[src/rtl/uart_pkg.sv]
// Shared UART definitions: FSM state encoding, frame width and baud helper.
// Used by both uart_rx_core and uart_tx.
package uart_pkg;

    typedef enum logic [2:0] {
        IDLE,
        START,
        DATA,
        PARITY,
        STOP
    } uart_state_t;

    localparam int DATA_BITS = 8;

    function automatic integer clks_per_bit(input integer clk_freq, input integer baud);
        return clk_freq / baud;
    endfunction

endpackage

[src/rtl/sync_2ff.sv]
// Generic two-flop synchronizer for asynchronous single-bit inputs
// (serial lines, GPIO). Both stages reset to RST_VAL.
module sync_2ff #(
    parameter logic RST_VAL = 1'b1
) (
    input  logic clk,
    input  logic rst,
    input  logic d,
    output logic q
);

    logic meta;

    // Two-stage capture of the asynchronous input.
    always_ff @(posedge clk) begin
        if (rst) begin
            meta <= RST_VAL;
            q    <= RST_VAL;
        end else begin
            meta <= d;
            q    <= meta;
        end
    end

endmodule

[src/rtl/uart_rx_core.sv]
// UART receiver: 8 data bits, LSB first, mid-bit sampling, sticky status flags.
// Optional parity bit enabled by defining UART_RX_PARITY_EN (adds PARITY_ODD
// parameter and parity_err output).
module uart_rx_core
    import uart_pkg::*;
#(
    parameter int CLK_FREQ = 50_000_000,
    parameter int BAUD     = 115200
`ifdef UART_RX_PARITY_EN
    ,
    parameter bit PARITY_ODD = 1'b0
`endif
) (
    input  logic                 clk,
    input  logic                 rst,
    input  logic                 rx_i,
    input  logic                 rx_clr,
    input  logic                 err_clr,
    output logic [DATA_BITS-1:0] rx_data,
    output logic                 rx_valid,
    output logic                 rx_ready,
    output logic                 frame_err,
    output logic                 overrun,
`ifdef UART_RX_PARITY_EN
    output logic                 parity_err,
`endif
    output logic                 busy
);

    localparam int CLKS_PER_BIT = clks_per_bit(CLK_FREQ, BAUD);
    localparam int CW           = $clog2(CLKS_PER_BIT);
    localparam logic [CW-1:0] HALF_LAST = CW'(CLKS_PER_BIT / 2 - 1);
    localparam logic [CW-1:0] BIT_LAST  = CW'(CLKS_PER_BIT - 1);
    localparam logic [2:0]    IDX_LAST  = 3'(DATA_BITS - 1);

    logic                 rxs;
    logic                 rxs_prev;
    uart_state_t          state_q, state_d;
    logic [CW-1:0]        cnt_q, cnt_d;
    logic [2:0]           idx_q, idx_d;
    logic [DATA_BITS-1:0] shift_q, shift_d;
    logic                 byte_done;
    logic                 stop_bad;
`ifdef UART_RX_PARITY_EN
    logic                 par_bad_q, par_bad_d;
    logic                 par_fail;
`endif

    sync_2ff #(.RST_VAL(1'b1)) u_sync (
        .clk (clk),
        .rst (rst),
        .d   (rx_i),
        .q   (rxs)
    );

    // FSM state, bit timing counter, bit index, shift register and edge history.
    always_ff @(posedge clk) begin
        if (rst) begin
            state_q   <= IDLE;
            cnt_q     <= '0;
            idx_q     <= '0;
            shift_q   <= '0;
            rxs_prev  <= 1'b1;
`ifdef UART_RX_PARITY_EN
            par_bad_q <= 1'b0;
`endif
        end else begin
            state_q   <= state_d;
            cnt_q     <= cnt_d;
            idx_q     <= idx_d;
            shift_q   <= shift_d;
            rxs_prev  <= rxs;
`ifdef UART_RX_PARITY_EN
            par_bad_q <= par_bad_d;
`endif
        end
    end

    // Next-state logic; byte_done/stop_bad flag the stop-bit sample outcome.
    always_comb begin
        state_d   = state_q;
        cnt_d     = cnt_q;
        idx_d     = idx_q;
        shift_d   = shift_q;
        byte_done = 1'b0;
        stop_bad  = 1'b0;
`ifdef UART_RX_PARITY_EN
        par_bad_d = par_bad_q;
        par_fail  = 1'b0;
`endif
        case (state_q)
            IDLE: begin
                if (rxs_prev && !rxs) begin
                    state_d = START;
                    cnt_d   = '0;
                end
            end
            START: begin
                if (cnt_q == HALF_LAST) begin
                    cnt_d = '0;
                    if (!rxs) begin
                        state_d = DATA;
                        idx_d   = '0;
`ifdef UART_RX_PARITY_EN
                        par_bad_d = 1'b0;
`endif
                    end else begin
                        state_d = IDLE;
                    end
                end else begin
                    cnt_d = cnt_q + 1'b1;
                end
            end
            DATA: begin
                if (cnt_q == BIT_LAST) begin
                    cnt_d   = '0;
                    shift_d = {rxs, shift_q[DATA_BITS-1:1]};
                    if (idx_q == IDX_LAST) begin
`ifdef UART_RX_PARITY_EN
                        state_d = PARITY;
`else
                        state_d = STOP;
`endif
                    end else begin
                        idx_d = idx_q + 1'b1;
                    end
                end else begin
                    cnt_d = cnt_q + 1'b1;
                end
            end
`ifdef UART_RX_PARITY_EN
            PARITY: begin
                if (cnt_q == BIT_LAST) begin
                    cnt_d   = '0;
                    state_d = STOP;
                    if (rxs != ((^shift_q) ^ PARITY_ODD)) begin
                        par_bad_d = 1'b1;
                        par_fail  = 1'b1;
                    end
                end else begin
                    cnt_d = cnt_q + 1'b1;
                end
            end
`endif
            STOP: begin
                if (cnt_q == BIT_LAST) begin
                    cnt_d   = '0;
                    state_d = IDLE;
                    if (rxs) begin
`ifdef UART_RX_PARITY_EN
                        byte_done = !par_bad_q;
`else
                        byte_done = 1'b1;
`endif
                    end else begin
                        stop_bad = 1'b1;
                    end
                end else begin
                    cnt_d = cnt_q + 1'b1;
                end
            end
            default: begin
                state_d = IDLE;
                cnt_d   = '0;
            end
        endcase
    end

    // Output data and sticky flags; a set in the same cycle as a clear wins.
    always_ff @(posedge clk) begin
        if (rst) begin
            rx_data    <= '0;
            rx_valid   <= 1'b0;
            rx_ready   <= 1'b0;
            frame_err  <= 1'b0;
            overrun    <= 1'b0;
`ifdef UART_RX_PARITY_EN
            parity_err <= 1'b0;
`endif
        end else begin
            rx_valid <= byte_done;
            if (byte_done) begin
                rx_data <= shift_q;
            end
            if (byte_done) begin
                rx_ready <= 1'b1;
            end else if (rx_clr) begin
                rx_ready <= 1'b0;
            end
            if (byte_done && rx_ready) begin
                overrun <= 1'b1;
            end else if (err_clr) begin
                overrun <= 1'b0;
            end
            if (stop_bad) begin
                frame_err <= 1'b1;
            end else if (err_clr) begin
                frame_err <= 1'b0;
            end
`ifdef UART_RX_PARITY_EN
            if (par_fail) begin
                parity_err <= 1'b1;
            end else if (err_clr) begin
                parity_err <= 1'b0;
            end
`endif
        end
    end

    assign busy = (state_q != IDLE);

endmodule

[config.mk]
export PLATFORM = ihp-sg13g2
export DESIGN_NAME = uart_rx_core
export DESIGN_NICKNAME = d
export VERILOG_FILES = /design/src/rtl/uart_pkg.sv /design/src/rtl/sync_2ff.sv /design/src/rtl/uart_rx_core.sv
export SDC_FILE = /design/constraint.sdc
export NUM_CORES = 1
export LEC_CHECK = 0
export ABC_CLOCK_PERIOD_IN_PS = 1090
export BUFFER_PORTS_ARGS = -buffer_cell sg13g2_buf_2
export CORE_MARGIN = 20
export CORE_UTILIZATION = 54
export CTS_BUF_LIST = sg13g2_buf_4 sg13g2_buf_8
export DETAILED_ROUTE_END_ITERATION = 7
export PLACE_DENSITY = 0.79
export SLEW_MARGIN = 30
export SYNTH_ARGS = -nofsm -noshare
export SYNTH_HDL_FRONTEND = slang
export SYNTH_SLANG_ARGS = --single-unit
[constraint.sdc]
create_clock -name clk -period 1.09 [get_ports clk]
set_input_delay 0.218 -clock clk [delete_from_list [all_inputs] [get_ports clk]]
set_output_delay 0.218 -clock clk [all_outputs]
set_load 0.02 [all_outputs]
After elaboration in Yosys (flattened, before gate mapping)
Cells that the tools add are included.
- add/sub/neg operators: 2
- mux-type cells: 27
- reductions and logical operators: 13
- equality and inequality tests: 13
- operators with widths (cell ; count):
    two-way mux 3 bit ; 9
    two-way mux 9 bit ; 3
    one-hot mux 9 bit (3 select lines) ; 1
    inequality test 2 bit (second input constant) ; 7
    one-hot mux 3 bit (4 select lines) ; 1
    two-way mux 1 bit ; 11
    AND reduction 5 bit ; 2
    adder 9 x 1 -> 9 bit (second input constant) ; 1
    == test 9 x 8 -> 1 bit (second input constant) ; 1
    == test 9 bit (second input constant) ; 1
    nonzero test 2 bit ; 4
    == test 3 bit (second input constant) ; 2
    one-hot mux 3 bit (2 select lines) ; 1
    adder 3 x 1 -> 3 bit (second input constant) ; 1
    == test 3 x 1 -> 1 bit (second input constant) ; 1
    == test 3 x 2 -> 1 bit (second input constant) ; 1
    zero test 3 bit ; 1
    nonzero test 3 bit ; 1
    logical AND 1 bit ; 2
    two-way mux 2 bit ; 1
    AND reduction 2 bit ; 1
    OR reduction 2 bit ; 1
    zero test 1 bit ; 1
- logic and storage cells: 67
- bits in registers: 38
- output and inout port bits: 13
- bits of input ports: 5

Logic depth before layout (Yosys ltp)
Gate-level depths: netlist of run 1.
- depth in word-level cells: 5
- mapped depth: 6

By module
From an unflattened synthesis of run 1, not the netlist that was laid out.
- cells, all modules: 205
- area, all modules: 3487.1 um^2
- modules (own cells, without submodules) (module ; times used ; cells each ; area an instance (um^2) ; seq. area each (um^2)):
    uart_rx_core ; 1 ; 200 ; 3363.7 ; 1763.6
    sync_2ff ; 1 ; 5 ; 123.4 ; 98.0

Least setup slack after synthesis of run 1
Ideal clock, no wire load.
- path type: reg2reg
- start point: register state_q[2]
- end point: register state_q[2]
- clock period less this slack: 1.104 ns
- cell stages (with the launch flop): 6
- slack: -0.014 ns
- arrival: 0.982 ns
- cell sequence: dfrbpq_1 or2_1 o21ai_1 a21oi_2 nor3_2 mux2_1
- cells in the longest elaborated chain, start to end: 3
- elaborated cells between the ends (all ways): 11
- classes of those cells: eq/ne: 8; mux: 1; reduce/logical: 2
- RTL lines (what ; line ; source):
    start: declaration ; uart_rx_core.sv:38 ; uart_state_t state_q, state_d;
    start signal: assignment ; uart_rx_core.sv:68 ; state_q <= state_d;
    == test 3 x 2 -> 1 bit, or another cell as far along ; uart_rx_core.sv:91 ; case (state_q)
    inequality test 2 bit (no source line) ; -- ;
    AND reduction 5 bit (no source line) ; -- ;
Parallel ways exist; a longest one is shown, timed or not.
A chain may end at the register's enable or synchronous reset.

Final worst setup path of run 1
- start point: register cnt_q[5]
- end point: register shift_q[4]
- cells in the longest elaborated chain, start to end: 2
- RTL lines (what ; line ; source):
    start: declaration ; uart_rx_core.sv:39 ; logic [CW-1:0] cnt_q, cnt_d;
    start signal: assignment ; uart_rx_core.sv:69 ; cnt_q <= cnt_d;
    == test 9 bit ; uart_rx_core.sv:115 ; if (cnt_q == BIT_LAST) begin
    AND reduction 2 bit (no source line) ; -- ;
    end signal: assignment ; uart_rx_core.sv:71 ; shift_q <= shift_d;
    end: declaration ; uart_rx_core.sv:41 ; logic [DATA_BITS-1:0] shift_q, shift_d;
Every way passes these cells.

==> results.yml, run 1 <==
run_status:
  status: "finished, violations left"
  violations: "setup timing"
yosys:
  synth_seq_cells: 38
  ys_types: 35
  synth_warnings: 1
  netlist_instances: 194
  netlist_area_um2: 3480
  seq_area_frac_synth: 0.536
  ys.flop_type: "dfrbpq_1"
  avgSynthCellArea_um2: 17.9
setup_path:
  slowest_stage: "nor4_2"
  path_max_fanout: 8
  slowest_delay_ns: 0.21
  path_delay_family: "simple AND/OR/NAND/NOR gates"
  start_kind: "register"
  critical_path.cell_chain: "nand2_2 > nor4_2 > buf_1 > nand3_1 > buf_8 > mux2_1 > nor2b_2"
  arrival_ns: 1.34
  critPathCaptureType: "register"
  critPathRequiredTime_ns: 1.19
  path_buf_inv: 2
  worstSetupPathType: "register to register"
clock_network:
  cts_tree: "built"
  clock_tree.root_cell: "buf_4"
  cts_buffer_depth: 2
  insertion_delay_ns: 0.23
  cts_buffers: 9
  htree_levels: 3
  path_clk_slew_ns: 0.05
  cts.sinks: 38
  cts_hold_buffers: 0
timing:
  rsz0062_at_grt: "yes"
  drv_slew: 0
  period_minus_slack_ns: 1.24
  setup_viol_count_final: 35
  min_period_over_period: 1.14
  finalWorstSetupSlack_ns: -0.148
  drv_fanout: 0
  worst_slew_pin_slew_ns: 0.225
  fmax_mhz: 808
  max-slew-margin-rel: 0.910
  timing.hold.ws_ns: 0.155
  skew_ns: 0.00631
  hold_violations: 0
die:
  die-area_um2: 14500
  num_io_pins: 18
  rows: 20
  tap_cells: 0
  die_h_um: 120
  start_util: 0.577
  coreArea_um2: 6020
  die_w_um: 120
placed_design:
  dpl.hpwl_mm: 4.27
  dpl.cell_count: 283
  place.gp.congestion: 0.470
  io_buffers: 17
routing:
  metal3_wirelength_mm: 2.49
  ant_nets: 0
  drc: 0
  wl_metal4_um: 420
  num_vias: 1709
  vias_per_cell: 5.32
  wl_metal2_mm: 3.38
  first_pass_iters: 4
  wirelength_mm: 6.29
  drtIter0Drc: 153
  wire_per_inst_um: 19.6
pwr:
  combPwrFrac: 0.033
  p_switching_mw: 0.399
  powerDensity_nw_per_um2: 568
  p_int_mw: 2.23
  p_seq_frac: 0.717
  peakVddDrop_mv: 4.38
  swShare: 0.152
  p_leak_nw: 114
  power.share.clock: 0.250
final_layout:
  final_cell_mix: "48 x buf_1, 38 x tiehi, 32 x buf_2"
  final_common_cell: "buf_1"
  syn2layout_area_growth_pct: 33.2
  diodes: 0
  final_nets: 322
  layout-drive-gt1-share: 0.259
  n_fill_cell: 247
  instances_no_fill: 321
grt:
  grtUsageTotal: 0.0610
  grt_util_metal2: 0.165
  grt.overflow.total: 0
  grt_max_degree: 9
  grt_use_metal4: 0.00167
  grt_use_metal3: 0.0874
  top_usage_layer: "Metal2"
  antenna_found_initial: 0
  grt_pass1_vias: 1619
  grt_pass1_wl_mm: 9.50
min_path:
  hp-class: "input port to register"
job:
  max_cap_viol_count: 0
==> power groups by stage <==
stage	combinational (mW)	sequential (mW)	clock (mW)
6_report	0.0863	1.88	0.658
5_1_grt	0.0969	1.88	0.731
4_1_cts	0.0754	1.88	0.677
3_5_place_dp	0.0698	1.91	0
3_3_place_gp	0.0690	1.91	0
2_1_floorplan	0.0483	1.91	0
==> cells by family after synthesis <==
logic type / after synthesis / share of synthesized area
xor gates and xnor gates: 8 / 0.0334
DFF: 38 / 0.536
other: 1 / 0.00209
and+or+nand+nor: 93 / 0.259
muxes: 10 / 0.0522
buffers and inverters: 17 / 0.0376
AOI/OAI and AO/OA: 27 / 0.0798
==> routing by layer <==
| layer | part of all wire | vias up |
|---|---|---|
| Metal1 | - | 907 |
| Metal2 | 0.54 | 729 |
| Metal3 | 0.40 | 73 |
| Metal4 | 0.067 | 0 |
| Metal5 | 0 | - |
==> state kept, by name (all words and copies together) (netlist names), 3 cells and up <==
register,count
idx_q,3
cnt_q,9
state_q,3
rx_data,8
shift_q,8
==> path summary, 6_finish.rpt <==
kind                                from                       to  slack [ns]  depth (start not counted)
setup reg to reg   cnt_q[5]$_SDFFE_PP0P_  shift_q[4]$_SDFFE_PP0P_       -0.15                          7
hold / removal                      rx_i   u_sync.meta$_SDFF_PP1_        0.16                          2
hold reg to reg   u_sync.meta$_SDFF_PP1_      u_sync.q$_SDFF_PP1_        0.29                          1
setup / recovery   cnt_q[5]$_SDFFE_PP0P_  shift_q[4]$_SDFFE_PP0P_       -0.15                          7
==> what timing repair did <==
item	CTS	global route
cloned	0	0
endpoints found under the setup margin	31	35
pin swaps	21	21
setup buffers	12	13
resized for setup	16	20
==> per-stage QoR <==
stage	utilization	cell area, um^2	power (mW)	TNS [ns]	worst slack, ns
2_1_floorplan	-	3750	1.95	0	0.00193
3_3_place_gp	0.689	4150	1.98	-0.374	-0.0464
3_5_place_dp	0.689	4150	1.98	-1.43	-0.117
4_1_cts	0.743	4470	2.64	-1.75	-0.0960
5_1_grt	0.769	4630	2.71	-4.69	-0.189
6_report	0.769	4630	2.63	-2.83	-0.148
==> synth_stat cells (all sizes together), types with 3 or more instances <==
cell	count	area, um^2
a21o	3	38.1
a21oi	17	165
a22oi	3	32.5
buf	6	61.7
dfrbpq	38	1860
inv	10	54.4
mux2	10	181
nand2	26	192
nand2b	3	32.7
nand3	4	36.3
nor2	11	79.8
nor2b	10	90.7
nor3	16	167
nor4	4	87.1
o21ai	3	27.2
or2	6	56.2
xnor2	7	102
==> final cells by class <==
class / count / area (um^2) / share of cell area
Clock buffer: 9 / 131 / 0.0282
Clock inverter: 6 / 32.7 / 0.00705
Sequential cell: 38 / 1870 / 0.405
Inverter: 10 / 56.2 / 0.0121
Tie cell: 38 / 276 / 0.0595
Timing Repair Buffer: 82 / 686 / 0.148
Multi-Input combinational cell: 138 / 1580 / 0.340
Note: power is estimated with default switching activity, not from simulation.
==> run 2: changes to the inputs <==
Settings changed: CTS_CLUSTER_DIAMETER set to 30, PLACE_DENSITY 0.79 to 0.85.
==> run 2 against run 1 <==
The flow still finishes with violations (setup timing); clock-buffer cell count stayed put; critical path depth decreased by 2; highest routed layer unchanged; register-to-register slack is essentially flat; clock skew grew 0.0016 ns; fmax grew 0.63%; global-route usage is 0.19 points higher.
==> results.yml, run 2 (same netlist as run 1, synthesis figures left out) <==
run_status:
  status: "finished, violations left"
  violations: "setup timing"
setup_path:
  critPathCaptureType: "register"
  critPathRequiredTime_ns: 1.18
  worstSetupPathType: "register to register"
  path_delay_family: "simple AND/OR/NAND/NOR gates"
  start_kind: "register"
  slowest_stage: "nor4_2"
  slowest_delay_ns: 0.24
  path_buf_inv: 0
  critical_path.cell_chain: "nand2_2 > nor4_2 > a22oi_1 > or3_1 > a221oi_1"
  arrival_ns: 1.32
  path_max_fanout: 4
timing:
  period_minus_slack_ns: 1.23
  min_period_over_period: 1.13
  worst_slew_pin_slew_ns: 0.250
  setup_viol_count_final: 31
  finalWorstSetupSlack_ns: -0.140
  timing.hold.ws_ns: 0.162
  rsz0062_at_grt: "yes"
  drv_slew: 0
  max-slew-margin-rel: 0.900
  drv_fanout: 0
  fmax_mhz: 813
  hold_violations: 0
  skew_ns: 0.00789
clock_network:
  path_clk_slew_ns: 0.04
  htree_levels: 3
  insertion_delay_ns: 0.23
  cts_buffer_depth: 2
  cts_tree: "built"
  cts.sinks: 38
  cts_hold_buffers: 0
  cts_buffers: 9
  clock_tree.root_cell: "buf_4"
final_layout:
  final_cell_mix: "52 x buf_1, 38 x tiehi, 30 x dfrbpq_1"
  stdcell_area_um2: 4730
  layout-drive-gt1-share: 0.305
  final_nets: 322
  syn2layout_area_growth_pct: 36.1
  regMostFlops: "cnt_q"
  largestRegisters: "cnt_q: 9 flops, rx_data: 8 flops, shift_q: 8 flops"
  final_common_cell: "buf_1"
  largest_reg_flops: 9
  diodes: 0
grt:
  antenna_found_initial: 0
  grt_use_metal3: 0.0944
  top_usage_layer: "Metal2"
  grt_util_metal2: 0.166
  grt_use_metal4: 0
  grtUsageTotal: 0.0629
  grt_pass1_vias: 1774
  grt_pass1_wl_mm: 10.1
  grt.overflow.total: 0
  grt_max_degree: 9
pwr:
  power.share.clock: 0.247
  p_int_mw: 2.23
  peakVddDrop_mv: 5.68
  p_leak_nw: 115
  p_switching_mw: 0.390
  swShare: 0.149
  combPwrFrac: 0.033
  p_seq_frac: 0.720
  powerDensity_nw_per_um2: 553
placed_design:
  io_buffers: 17
  place.gp.congestion: 0.473
  dpl_cell_area_um2: 4160
  dpl.hpwl_mm: 4.38
routing:
  wire_per_inst_um: 21.7
  drc: 0
  wirelength_mm: 6.98
  first_pass_iters: 6
  num_vias: 1824
  drtIter0Drc: 123
  vias_per_cell: 5.68
  ant_nets: 0
die:
  die-area_um2: 14500
  die_w_um: 120
  coreArea_um2: 6020
  die_h_um: 120
  start_util: 0.577
  tap_cells: 0
  num_io_pins: 18
  rows: 20
job:
  max_cap_viol_count: 0
min_path:
  hp-class: "input port to register"
## run 2: changes by cell type in the layout (fill, tap and decap cells not counted), moves of 4 or more
cell / change
a21oi_2: +6
buf_1: +4
buf_2: -7
a21oi_1: -6
nand2_1: -15
nand2_2: +15
## run 2: stage by stage
step / util / power [mW] / setup TNS (ns) / cells / worst slack [ns]
5_1_grt: 0.786 / 2.71 / -4.41 / 321 / -0.226
3_3_place_gp: 0.691 / 1.97 / -0.329 / 283 / -0.0448
3_5_place_dp: 0.691 / 1.97 / -1.74 / 283 / -0.138
2_1_floorplan: - / 1.95 / 0 / 231 / 0.00193
4_1_cts: 0.743 / 2.62 / -0.417 / 311 / -0.0416
6_report: 0.786 / 2.62 / -1.87 / 321 / -0.140
## run 2: timing repair
item                                    in CTS  in global routing
setup buffers                               14                 10
hold endpoints to repair                     0                  0
gates resized for setup                     12                 44
endpoints found under the setup margin      31                 35
pin swaps                                    9                 21
gates cloned                                 0                  0
## run 2: layout make-up
class / instances / area, um^2
multi-input cells: 138 / 1640
clock inverters: 6 / 32.7
flip-flops and latches: 38 / 1880
repair buffers: 82 / 713
inverters: 10 / 61.7
tie cells: 38 / 276
clock buffers: 9 / 131
fillers: 222 / 1290
## run 2: final timing paths
path	cells past startpoint	endpoint	slack [ns]	startpoint
max	5	idx_q[2]$_SDFFE_PP0P_	-0.14	cnt_q[6]$_SDFFE_PP0P_
min	2	u_sync.meta$_SDFF_PP1_	0.16	rx_i
max reg2reg	5	idx_q[2]$_SDFFE_PP0P_	-0.14	cnt_q[6]$_SDFFE_PP0P_
min reg2reg	1	u_sync.q$_SDFF_PP1_	0.29	u_sync.meta$_SDFF_PP1_
## run 2: worst reg2reg max path: stages, from the launching register on
cell	delay [ns]
dfrbpq_1	0.22
nand2_2	0.09
nor4_2	0.24
a22oi_1	0.22
or3_1	0.20
a221oi_1	0.13
## run 2: metal layers
metal   wire [um]  share of wire
Metal2       3780           0.54
Metal3       2750           0.39
Metal4        446          0.064
Metal5          0              0
## run 2: power by group through the flow
| stage | clock network [mW] | logic (mW) | registers, mW |
|---|---|---|---|
| finish | 0.647 | 0.0859 | 1.88 |
| global route | 0.733 | 0.0951 | 1.88 |
| CTS | 0.660 | 0.0734 | 1.88 |
| detailed placement | 0 | 0.0697 | 1.91 |
| global placement | 0 | 0.0686 | 1.91 |
| floorplan | 0 | 0.0483 | 1.91 |
==> run 3: changes to the inputs <==
Settings changed: ABC_AREA set to 1, ABC_CLOCK_PERIOD_IN_PS 1090 to 1300, CORE_UTILIZATION 54 to 60, PLACE_DENSITY 0.85 to 0.89, SKIP_LAST_GASP set to 1.
Clock period 1.09 ns to 1.3 ns, I/O delays scaled along.
==> run 3 against run 2 <==
The flow now finishes without violations; worst hold slack gained 0.045 ns; die area fell by 9.0%; register-to-register slack better by 0.24 ns; sequential share of layout area rose by 7.2 points; synthesized cell count up 8.8%; combinational power increased to 6.8 times the previous value; clock skew barely moved; worst setup slack gained 0.24 ns; largest cell class unchanged; utilization down 4.1 points; area after synthesis decreased by 3.8%; via count decreased by 16%; final area is 16% lower.
==> results.yml, run 3 <==
run_status:
  status: "finished clean"
grt:
  grt_max_degree: 9
  grt_pass1_wl_mm: 8.78
  antenna_found_initial: 0
  grtUsageTotal: 0.0605
  grt.overflow.total: 0
  grt_pass1_vias: 1597
die:
  die-area_um2: 13200
  coreArea_um2: 5340
  rows: 19
  tap_cells: 0
  die_h_um: 115
  die_w_um: 115
  start_util: 0.626
  num_io_pins: 18
routing:
  drc: 0
  drtIter0Drc: 113
  vias_per_cell: 5.35
  first_pass_iters: 4
  wire_per_inst_um: 18.5
  wirelength_mm: 5.28
  num_vias: 1526
  ant_nets: 0
setup_path:
  slowest_stage: "dfrbpq_1"
  slowest_delay_ns: 0.23
  critPathRequiredTime_ns: 1.39
  arrival_ns: 1.29
  critPathCaptureType: "register"
  r2r_cells: 7
  path_buf_inv: 1
  critical_path.cell_chain: "nand2_2 > nor3_2 > nand2_2 > nor3_2 > buf_1 > o21ai_1 > a21oi_1"
  path_delay_family: "simple AND/OR/NAND/NOR gates"
  path_max_fanout: 8
  cp.depth: 7
  worstSetupPathType: "register to register"
  start_kind: "register"
clock_network:
  cts.sinks: 38
  cts_tree: "built"
  htree_levels: 3
  cts_buffer_depth: 2
  clock_tree.root_cell: "buf_4"
  path_clk_slew_ns: 0.05
  cts_buffers: 9
  insertion_delay_ns: 0.22
  cts_setup_buffers: 0
final_layout:
  regMostFlops: "cnt_q"
  largest_reg_flops: 9
  final_nets: 290
  final_core_util: 0.744
  instances_no_fill: 285
  syn2layout_area_growth_pct: 18.9
  n_fill_cell: 239
  stdcell_area_um2: 3980
  diodes: 0
  layout-drive-gt1-share: 0.137
  largestRegisters: "cnt_q: 9 flops, rx_data: 8 flops, shift_q: 8 flops"
  final_cell_mix: "38 x dfrbpq_1, 38 x tiehi, 28 x inv_1"
timing:
  drv_fanout: 0
  skew_ns: 0.00767
  setup_viol_count_final: 0
  hold_violations: 0
  max-slew-margin-rel: 0.914
  period_minus_slack_ns: 1.20
  min_period_over_period: 0.925
  fmax_mhz: 832
  rsz0062_at_grt: "no"
  timing.hold.ws_ns: 0.207
  final.setup.tns_ns: 0
  finalWorstSetupSlack_ns: 0.0979
  worst_slew_pin_slew_ns: 0.215
  drv_slew: 0
pwr:
  p_leak_nw: 105
  power_mw: 2.79
  powerDensity_nw_per_um2: 702
  peakVddDrop_mv: 9.42
placed_design:
  place.gp.congestion: 0.478
  dpl.hpwl_mm: 4.23
  dpl.cell_count: 274
  dpl_cell_area_um2: 3830
  place_ws_ns: 0.126
  io_buffers: 17
min_path:
  min_delay_path_depth: 2
  hp-class: "input port to register"
yosys:
  avgSynthCellArea_um2: 15.9
  synth_seq_cells: 38
  synth_warnings: 1
  seq_area_frac_synth: 0.556
  netlist_area_um2: 3350
  synthTopCellsByArea: "dfrbpq_1 56%, a21oi_1 6.5%, nand2_1 5.6%"
  ys_types: 25
  ys.flop_type: "dfrbpq_1"
  synth_top_cells_by_count: "38 x dfrbpq_1, 26 x inv_1, 26 x nand2_1"
  netlist_instances: 211
  yosysTopAreaCell: "dfrbpq_1"
  yosysMostFrequentCell: "dfrbpq_1"
  synth_top_area_frac: 0.556
job:
  max_cap_viol_count: 0
==> run 3: cell count changes in the layout (fill, tap and decap cells not counted), moves of 10 or more <==
cell and delta:
inv_1 +14, o21ai_1 +17, a21oi_1 +17, nand2_2 -15
a21oi_2 -10, nor2_1 +10, buf_1 -39, nand2_1 +20
mux2_1 -10
==> run 3: timing repair <==
action | in CTS | in global routing
hold buffers | 0 | 0
endpoints found under the setup margin | 0 | 1
gates resized for setup | 0 | 1
hold endpoints to repair | 0 | 0
==> run 3: where the power goes <==
part	internal [mW]	switching [mW]
logic	0.188	0.397
registers	1.66	0.0336
clock network	0.258	0.255
==> run 3: cell families (layout without fill, tap and decap cells) <==
kind of cell,Yosys count,in the layout,share of synthesized area
DFF,38,38,0.556
other,1,38,0.00217
buffers and inverters,33,70,0.0662
AOI/OAI and AO/OA,45,45,0.123
xor gates and xnor gates,4,4,0.0174
and+or+nand+nor,90,90,0.235
==> run 3: worst paths after layout <==
check,from,end,slack [ns]
max,cnt_q[5]$_SDFFE_PP0P_,rx_data[6]$_SDFFE_PP0P_,0.1
min,rx_i,u_sync.meta$_SDFF_PP1_,0.21
max reg2reg,cnt_q[5]$_SDFFE_PP0P_,rx_data[6]$_SDFFE_PP0P_,0.1
min reg2reg,u_sync.meta$_SDFF_PP1_,u_sync.q$_SDFF_PP1_,0.26
==> run 3: final cells by class <==
class | count | area (um^2) | share of cell area
multi-input combinational | 139 | 1260 | 0.317
tie | 38 | 276 | 0.0693
clock inverter | 2 | 10.9 | 0.00274
sequential | 38 | 1860 | 0.468
inverter | 28 | 167 | 0.0420
timing repair buffer | 31 | 272 | 0.0684
clock buffer | 9 | 131 | 0.0328
==> run 3: per-layer routing <==
layer	vias to the layer above	GRT usage	wire, um
Metal5	-	0	0
Metal4	0	0	64
Metal1	834	-	-
Metal2	679	0.156	2990
Metal3	13	0.0937	2220
